===== src/rtl/peecc_check_pipeline_pkg.sv =====
// Shared widths and helpers for the PEECC self-check pipeline.
package peecc_pkg;

  localparam int PEECC_DATA_W = 32'sd18;
  localparam int PEECC_DEPTH  = 32'sd11;
  localparam int PEECC_CNT_W  = 32'sd16;

  // Ceiling log2, used for FIFO pointer widths.
  function automatic int clog2(input int value);
    int r;
    r = 32'sd0;
    while ((32'sd1 << r) < value) begin
      r = r + 32'sd1;
    end
    return r;
  endfunction

endpackage


===== src/rtl/peecc_check_pipeline_if.sv =====
// Data/decoder handshake and status bundle for peecc_check_pipeline.
interface peecc_check_pipeline_if
  import peecc_pkg::*;
#(
  parameter int DATA_W = PEECC_DATA_W,
  parameter int DEPTH  = PEECC_DEPTH,
  parameter int CNT_W  = PEECC_CNT_W
);

  logic                    ValidIn;
  logic [DATA_W-1:0]       DataIn;
  logic                    DecValid;
  logic [DATA_W-1:0]       DecData;
  logic [DEPTH*DATA_W-1:0] registers;
  logic                    IsEqual;
  logic                    CmpValid;
  logic [CNT_W-1:0]        WordCnt;
  logic [CNT_W-1:0]        ErrCnt;
  logic                    Overflow;
  logic                    Underflow;

  modport master (
    output ValidIn, DataIn, DecValid, DecData,
    input  registers, IsEqual, CmpValid, WordCnt, ErrCnt, Overflow, Underflow
  );

  modport slave (
    input  ValidIn, DataIn, DecValid, DecData,
    output registers, IsEqual, CmpValid, WordCnt, ErrCnt, Overflow, Underflow
  );

endinterface


===== src/rtl/peecc_check_pipeline_ref_fifo.sv =====
// Synchronous alignment FIFO; push into a full FIFO only succeeds alongside a pop.
module peecc_ref_fifo
  import peecc_pkg::*;
#(
  parameter int DATA_W     = PEECC_DATA_W,
  parameter int FIFO_DEPTH = 32'sd8
) (
  input  logic              CLK,
  input  logic              RST,
  input  logic              push,
  input  logic              pop,
  input  logic [DATA_W-1:0] din,
  output logic [DATA_W-1:0] dout,
  output logic              full,
  output logic              empty
);

  localparam int PTR_W = clog2(FIFO_DEPTH);

  logic [DATA_W-1:0] mem_r [FIFO_DEPTH];
  logic [PTR_W-1:0]  wr_ptr_r;
  logic [PTR_W-1:0]  rd_ptr_r;
  logic [PTR_W:0]    count_r;
  logic              do_push_s;
  logic              do_pop_s;

  assign full      = (count_r == (PTR_W+1)'(FIFO_DEPTH));
  assign empty     = (count_r == {(PTR_W+1){1'b0}});
  assign do_pop_s  = pop && !empty;
  assign do_push_s = push && (!full || do_pop_s);
  assign dout      = mem_r[rd_ptr_r];

  // Storage array; contents are don't-care until written.
  always_ff @(posedge CLK) begin
    if (do_push_s && !RST) begin
      mem_r[wr_ptr_r] <= din;
    end
  end

  // Pointers wrap naturally; occupancy count decides full/empty.
  always_ff @(posedge CLK) begin
    if (RST) begin
      wr_ptr_r <= {PTR_W{1'b0}};
      rd_ptr_r <= {PTR_W{1'b0}};
      count_r  <= {(PTR_W+1){1'b0}};
    end else begin
      if (do_push_s) begin
        wr_ptr_r <= wr_ptr_r + PTR_W'(1'b1);
      end
      if (do_pop_s) begin
        rd_ptr_r <= rd_ptr_r + PTR_W'(1'b1);
      end
      case ({do_push_s, do_pop_s})
        2'b10:   count_r <= count_r + (PTR_W+1)'(1'b1);
        2'b01:   count_r <= count_r - (PTR_W+1)'(1'b1);
        default: count_r <= count_r;
      endcase
    end
  end

endmodule


===== src/rtl/peecc_check_pipeline.sv =====
// Self-check stage beside the PEECC encoder/decoder: history bank, aligned compare, counters.
// Optional build macro PEECC_STICKY_ERR_EN latches IsEqual low after the first mismatch.
module peecc_check_pipeline
  import peecc_pkg::*;
#(
  parameter int DATA_W     = PEECC_DATA_W,
  parameter int DEPTH      = PEECC_DEPTH,
  parameter int FIFO_DEPTH = 32'sd8,
  parameter int CNT_W      = PEECC_CNT_W
) (
  input logic                   CLK,
  input logic                   RST,
  peecc_check_pipeline_if.slave bus
);

  logic [DEPTH*DATA_W-1:0] bank_r;
  logic                    is_equal_r;
  logic                    cmp_valid_r;
  logic                    overflow_r;
  logic                    underflow_r;
  logic [CNT_W-1:0]        word_cnt_r;
  logic [CNT_W-1:0]        err_cnt_r;

  logic                    fifo_full_s;
  logic                    fifo_empty_s;
  logic [DATA_W-1:0]       head_s;
  logic                    pop_ok_s;
  logic                    match_s;
  logic                    eq_next_s;
  logic                    drop_s;
  logic                    underrun_s;

  assign pop_ok_s   = bus.DecValid && !fifo_empty_s;
  assign match_s    = (bus.DecData == head_s);
  assign drop_s     = bus.ValidIn && fifo_full_s && !pop_ok_s;
  assign underrun_s = bus.DecValid && fifo_empty_s;

`ifdef PEECC_STICKY_ERR_EN
  logic seen_err_r;

  assign eq_next_s = match_s && !seen_err_r;

  // Remembers that any compare has failed since reset.
  always_ff @(posedge CLK) begin
    if (RST) begin
      seen_err_r <= 1'b0;
    end else if (pop_ok_s && !match_s) begin
      seen_err_r <= 1'b1;
    end
  end
`else
  assign eq_next_s = match_s;
`endif

  peecc_ref_fifo #(
    .DATA_W     (DATA_W),
    .FIFO_DEPTH (FIFO_DEPTH)
  ) u_ref_fifo (
    .CLK   (CLK),
    .RST   (RST),
    .push  (bus.ValidIn),
    .pop   (bus.DecValid),
    .din   (bus.DataIn),
    .dout  (head_s),
    .full  (fifo_full_s),
    .empty (fifo_empty_s)
  );

  // History bank: newest word in the low slot, oldest falls off the top.
  always_ff @(posedge CLK) begin
    if (RST) begin
      bank_r <= {(DEPTH*DATA_W){1'b0}};
    end else if (bus.ValidIn) begin
      bank_r <= {bank_r[(DEPTH-1)*DATA_W-1:0], bus.DataIn};
    end
  end

  // Registered compare result, saturating counters and sticky FIFO status.
  always_ff @(posedge CLK) begin
    if (RST) begin
      is_equal_r  <= 1'b0;
      cmp_valid_r <= 1'b0;
      overflow_r  <= 1'b0;
      underflow_r <= 1'b0;
      word_cnt_r  <= {CNT_W{1'b0}};
      err_cnt_r   <= {CNT_W{1'b0}};
    end else begin
      cmp_valid_r <= pop_ok_s;
      if (pop_ok_s) begin
        is_equal_r <= eq_next_s;
        if (word_cnt_r != {CNT_W{1'b1}}) begin
          word_cnt_r <= word_cnt_r + CNT_W'(1'b1);
        end
        if (!match_s && (err_cnt_r != {CNT_W{1'b1}})) begin
          err_cnt_r <= err_cnt_r + CNT_W'(1'b1);
        end
      end
      if (drop_s) begin
        overflow_r <= 1'b1;
      end
      if (underrun_s) begin
        underflow_r <= 1'b1;
      end
    end
  end

  assign bus.registers = bank_r;
  assign bus.IsEqual   = is_equal_r;
  assign bus.CmpValid  = cmp_valid_r;
  assign bus.WordCnt   = word_cnt_r;
  assign bus.ErrCnt    = err_cnt_r;
  assign bus.Overflow  = overflow_r;
  assign bus.Underflow = underflow_r;

endmodule


===== src/flat_wrapper.sv =====
// flat-port wrapper written by rule: the top's interface ports become plain ports
module peecc_check_pipeline_flat import peecc_pkg::*;
#(
  parameter int DATA_W     = PEECC_DATA_W,
  parameter int DEPTH      = PEECC_DEPTH,
  parameter int FIFO_DEPTH = 32'sd8,
  parameter int CNT_W      = PEECC_CNT_W
)
  (CLK, RST, bus_ValidIn, bus_DataIn, bus_DecValid, bus_DecData, bus_registers, bus_IsEqual, bus_CmpValid, bus_WordCnt, bus_ErrCnt, bus_Overflow, bus_Underflow);
  peecc_check_pipeline_if #(.DATA_W(DATA_W), .DEPTH(DEPTH), .CNT_W(CNT_W)) bus_i ();
  input logic CLK;
  input logic RST;
  input wire logic [$bits(bus_i.ValidIn)-1:0] bus_ValidIn;
  input wire logic [$bits(bus_i.DataIn)-1:0] bus_DataIn;
  input wire logic [$bits(bus_i.DecValid)-1:0] bus_DecValid;
  input wire logic [$bits(bus_i.DecData)-1:0] bus_DecData;
  output wire logic [$bits(bus_i.registers)-1:0] bus_registers;
  output wire logic [$bits(bus_i.IsEqual)-1:0] bus_IsEqual;
  output wire logic [$bits(bus_i.CmpValid)-1:0] bus_CmpValid;
  output wire logic [$bits(bus_i.WordCnt)-1:0] bus_WordCnt;
  output wire logic [$bits(bus_i.ErrCnt)-1:0] bus_ErrCnt;
  output wire logic [$bits(bus_i.Overflow)-1:0] bus_Overflow;
  output wire logic [$bits(bus_i.Underflow)-1:0] bus_Underflow;
  assign bus_i.ValidIn = bus_ValidIn;
  assign bus_i.DataIn = bus_DataIn;
  assign bus_i.DecValid = bus_DecValid;
  assign bus_i.DecData = bus_DecData;
  assign bus_registers = bus_i.registers;
  assign bus_IsEqual = bus_i.IsEqual;
  assign bus_CmpValid = bus_i.CmpValid;
  assign bus_WordCnt = bus_i.WordCnt;
  assign bus_ErrCnt = bus_i.ErrCnt;
  assign bus_Overflow = bus_i.Overflow;
  assign bus_Underflow = bus_i.Underflow;
  peecc_check_pipeline #(.DATA_W(DATA_W), .DEPTH(DEPTH), .FIFO_DEPTH(FIFO_DEPTH), .CNT_W(CNT_W)) u_core (.CLK(CLK), .RST(RST), .bus(bus_i));
endmodule

===== config.mk =====
export PLATFORM = ihp-sg13g2
export DESIGN_NAME = peecc_check_pipeline_flat
export DESIGN_NICKNAME = d
export VERILOG_FILES = /design/src/rtl/peecc_check_pipeline_pkg.sv /design/src/rtl/peecc_check_pipeline_if.sv /design/src/rtl/peecc_check_pipeline_ref_fifo.sv /design/src/rtl/peecc_check_pipeline.sv /design/src/flat_wrapper.sv
export SDC_FILE = /design/constraint.sdc
export NUM_CORES = 1
export LEC_CHECK = 0
export CAP_MARGIN = 20
export CORE_MARGIN = 35
export CORE_UTILIZATION = 55
export CTS_CLUSTER_DIAMETER = 50
export DETAILED_ROUTE_END_ITERATION = 8
export DONT_BUFFER_PORTS = 1
export MAX_ROUTING_LAYER = Metal4
export PLACE_DENSITY = 0.75
export SYNTH_ARGS = -nofsm -noshare
export SYNTH_HDL_FRONTEND = slang
export SYNTH_SLANG_ARGS = --single-unit

===== constraint.sdc =====
create_clock -name CLK -period 3 [get_ports CLK]
set_clock_uncertainty 0.2 [all_clocks]
set_input_delay 0.45 -clock CLK [delete_from_list [all_inputs] [get_ports CLK]]
set_output_delay 0.45 -clock CLK [all_outputs]
set_load 0.02 [all_outputs]

==> reports/qor.yml <==
path_buf_inv: 2
grt_usage: 0.112
drtIter0Drc: 573
clock_latency_ns: 0.33
drv_cap: 0
pre_cts_slack_ns: 0.501
synth_cell_types: 33
end_kind: "register"
reg2reg_slack_ns: 0.49
viasPerCell: 5.83
vias: 11400
r2r_cells: 10
finalCritPeriodShare: 0.836
grt_pass1_vias: 11600
drv_fanout: 0
synth.area.top_cells: "dfrbpq_1 59%, mux2_1 10%, a21oi_1 6.0%"
worst_slew_pin_slew_ns: 0.559
critPathMaxFanout: 8
synth_most_common_cell: "dfrbpq_1"
wl_per_cell_um: 32.7
die_h_um: 313
syn_avg_cell_area_um2: 20.7
routabilityCongestion: 0.697
hold_viol_final: 0
synthFlopType: "dfrbpq_1"
r2r_end: "u_core.bus.ErrCnt[3]"
grt_pass1_wl_um: 92000
synth_top_area_cell: "dfrbpq_1"
io_buffers: 0
synth_warnings: 1
wirelength_um: 63700
cellPowerDensity_mw_per_mm2: 355
area_growth_pct: 14.7
critPathLaunchType: "register"
row_count: 63
synth_top_area_frac: 0.590
synth_area_mm2: 0.0324
ctsHoldBuffers: 1
final_nets: 1970
tapCellCount: 0
clockBufferDepth: 3
cts_tree: "done"
fin_util: 0.645
place_hpwl_um: 47700
synthTopCellsByCount: "391 x dfrbpq_1, 213 x a21oi_1, 213 x nand2_1, 199 x nand2b_1, 185 x mux2_1"
cts.sinks: 391
die-area_mm2: 0.0979
clk_pin_slew_ns: 0.03
critPathTopFamily: "simple AND/OR/NAND/NOR gates"
synthCells: 1569
post_cts_resized: 0
fin_area_mm2: 0.0372
endpoint: "u_core.bus.ErrCnt[3]"
placed_area_mm2: 0.0341
hold_path_class: "in2reg"
final_max_slew_viol_count: 0
start_util: 0.562
power_mw: 13.2
die_x_um: 313
first_pass_iters: 5
antenna_found_initial: 1
yosysSeqAreaShare: 0.590
h-tree-depth: 3
ant_nets: 0
cts_root_buffer: "buf_8"
core-area_mm2: 0.0577
setup_viol: 0
status: "finished, final reports clean"
dp_cells: 1861
fin_ws_ns: 0.493
worstPathRequired_ns: 3.02
grt_max_degree: 410
leakagePower_nw: 1510
postCtsSetupBuffers: 0
irDropWorstVdd_mv: 9.52
min_period_ns: 2.51
diodes: 0
path_cells: "buf_1, mux4_1, mux2_1, xnor2_1, nand4_1, nor4_2, a21oi_2, buf_1, and4_1, mux2_1"
arrival_ns: 2.52
rsz0062_at_grt: "no"
ys_seq_elements: 391
final_cells: 1948
drc_errors: 0
setup_tns_ns: 0
whs_ns: 0.00570
grt_overflow: 0
max_stage_delay_ns: 0.32
cts_buffers: 64
drive_above_1_share: 0.0447
relSlewSlack: 0.777
critical_path_depth: 10
slowest_stage: "dfrbpq_1"
ios: 274
fmax_mhz: 399
critPathKind: "reg2reg"
-- metal layers --
metal   vias up  wire [um]  global-route usage
Metal5        -          0                   -
Metal4        0        861                   0
Metal3      104      29500               0.137
Metal2     5310      33400               0.194
Metal1     5952          -                   -
-- area by class of cell --
| class | count | area [um2] |
|---|---|---|
| fill | 2637 | 20500 |
| sequential | 391 | 19200 |
| multi-input combinational | 1025 | 11800 |
| clock buffer | 69 | 2930 |
| tie | 391 | 2840 |
| timing repair buffer | 41 | 341 |
| clock inverter | 15 | 107 |
| inverter | 16 | 87.1 |
-- logic make-up after synthesis --
kind of cell    after synthesis  share of synthesized area
buf+inv                     152                     0.0471
xor+xnor                     43                     0.0192
mux                         216                      0.140
simple gates                538                      0.139
other cells                   1                   0.000224
flops                       391                      0.590
compound gates              228                     0.0643
-- registers in the layout, indices dropped and copies added, names as in the netlist, 3 cells and up, named ones only --
name and cells:
u_core.bus.ErrCnt 16, u_core.bus.WordCnt 16, u_core.bus.registers 198, u_core.u_ref_fifo.count_r 4, u_core.u_ref_fifo.mem_r 144, u_core.u_ref_fifo.rd_ptr_r 3, u_core.u_ref_fifo.wr_ptr_r 3
-- how the worst min path moves through the flow --
| stage | start | endpoint | slack (ns) | cells past startpoint |
|---|---|---|---|---|
| after global routing | bus_DataIn[2] | u_core.bus.registers[2] | 0.0009 | 2 |
| after detailed placement | u_core.u_ref_fifo.mem_r[0][9] | u_core.u_ref_fifo.mem_r[0][9] | 0.11 | 1 |
| after floorplan | u_core.u_ref_fifo.mem_r[2][17] | u_core.u_ref_fifo.mem_r[2][17] | 0.1 | 1 |
| final | RST | u_core.bus.ErrCnt[8] | 0.006 | 1 |
| after CTS | bus_DataIn[9] | u_core.bus.registers[9] | 0.0004 | 2 |
| after global placement | u_core.u_ref_fifo.mem_r[7][4] | u_core.u_ref_fifo.mem_r[7][4] | 0.11 | 1 |
-- power by group --
part	switching, mW	internal, mW	total, mW
sequential	0.202	7.54	7.75
combinational	0.268	0.480	0.748
clock	1.57	3.13	4.70
-- cell usage in the layout, fill, tap and decap left out, types with 6 or more instances in the layout --
cell,n
o21ai_1,9
nand4_1,9
xnor2_1,34
xor2_1,9
mux4_1,31
tiehi,391
buf_8,9
and2_1,10
nor3_1,6
buf_16,60
inv_2,8
nor2b_1,13
and4_1,6
nand2b_1,199
nor2_1,53
inv_1,21
nand2_1,213
dfrbpq_1,391
nand3_1,14
mux2_1,185
a21oi_1,213
buf_1,32
No activity file was read; power rests on OpenSTA's default activity.
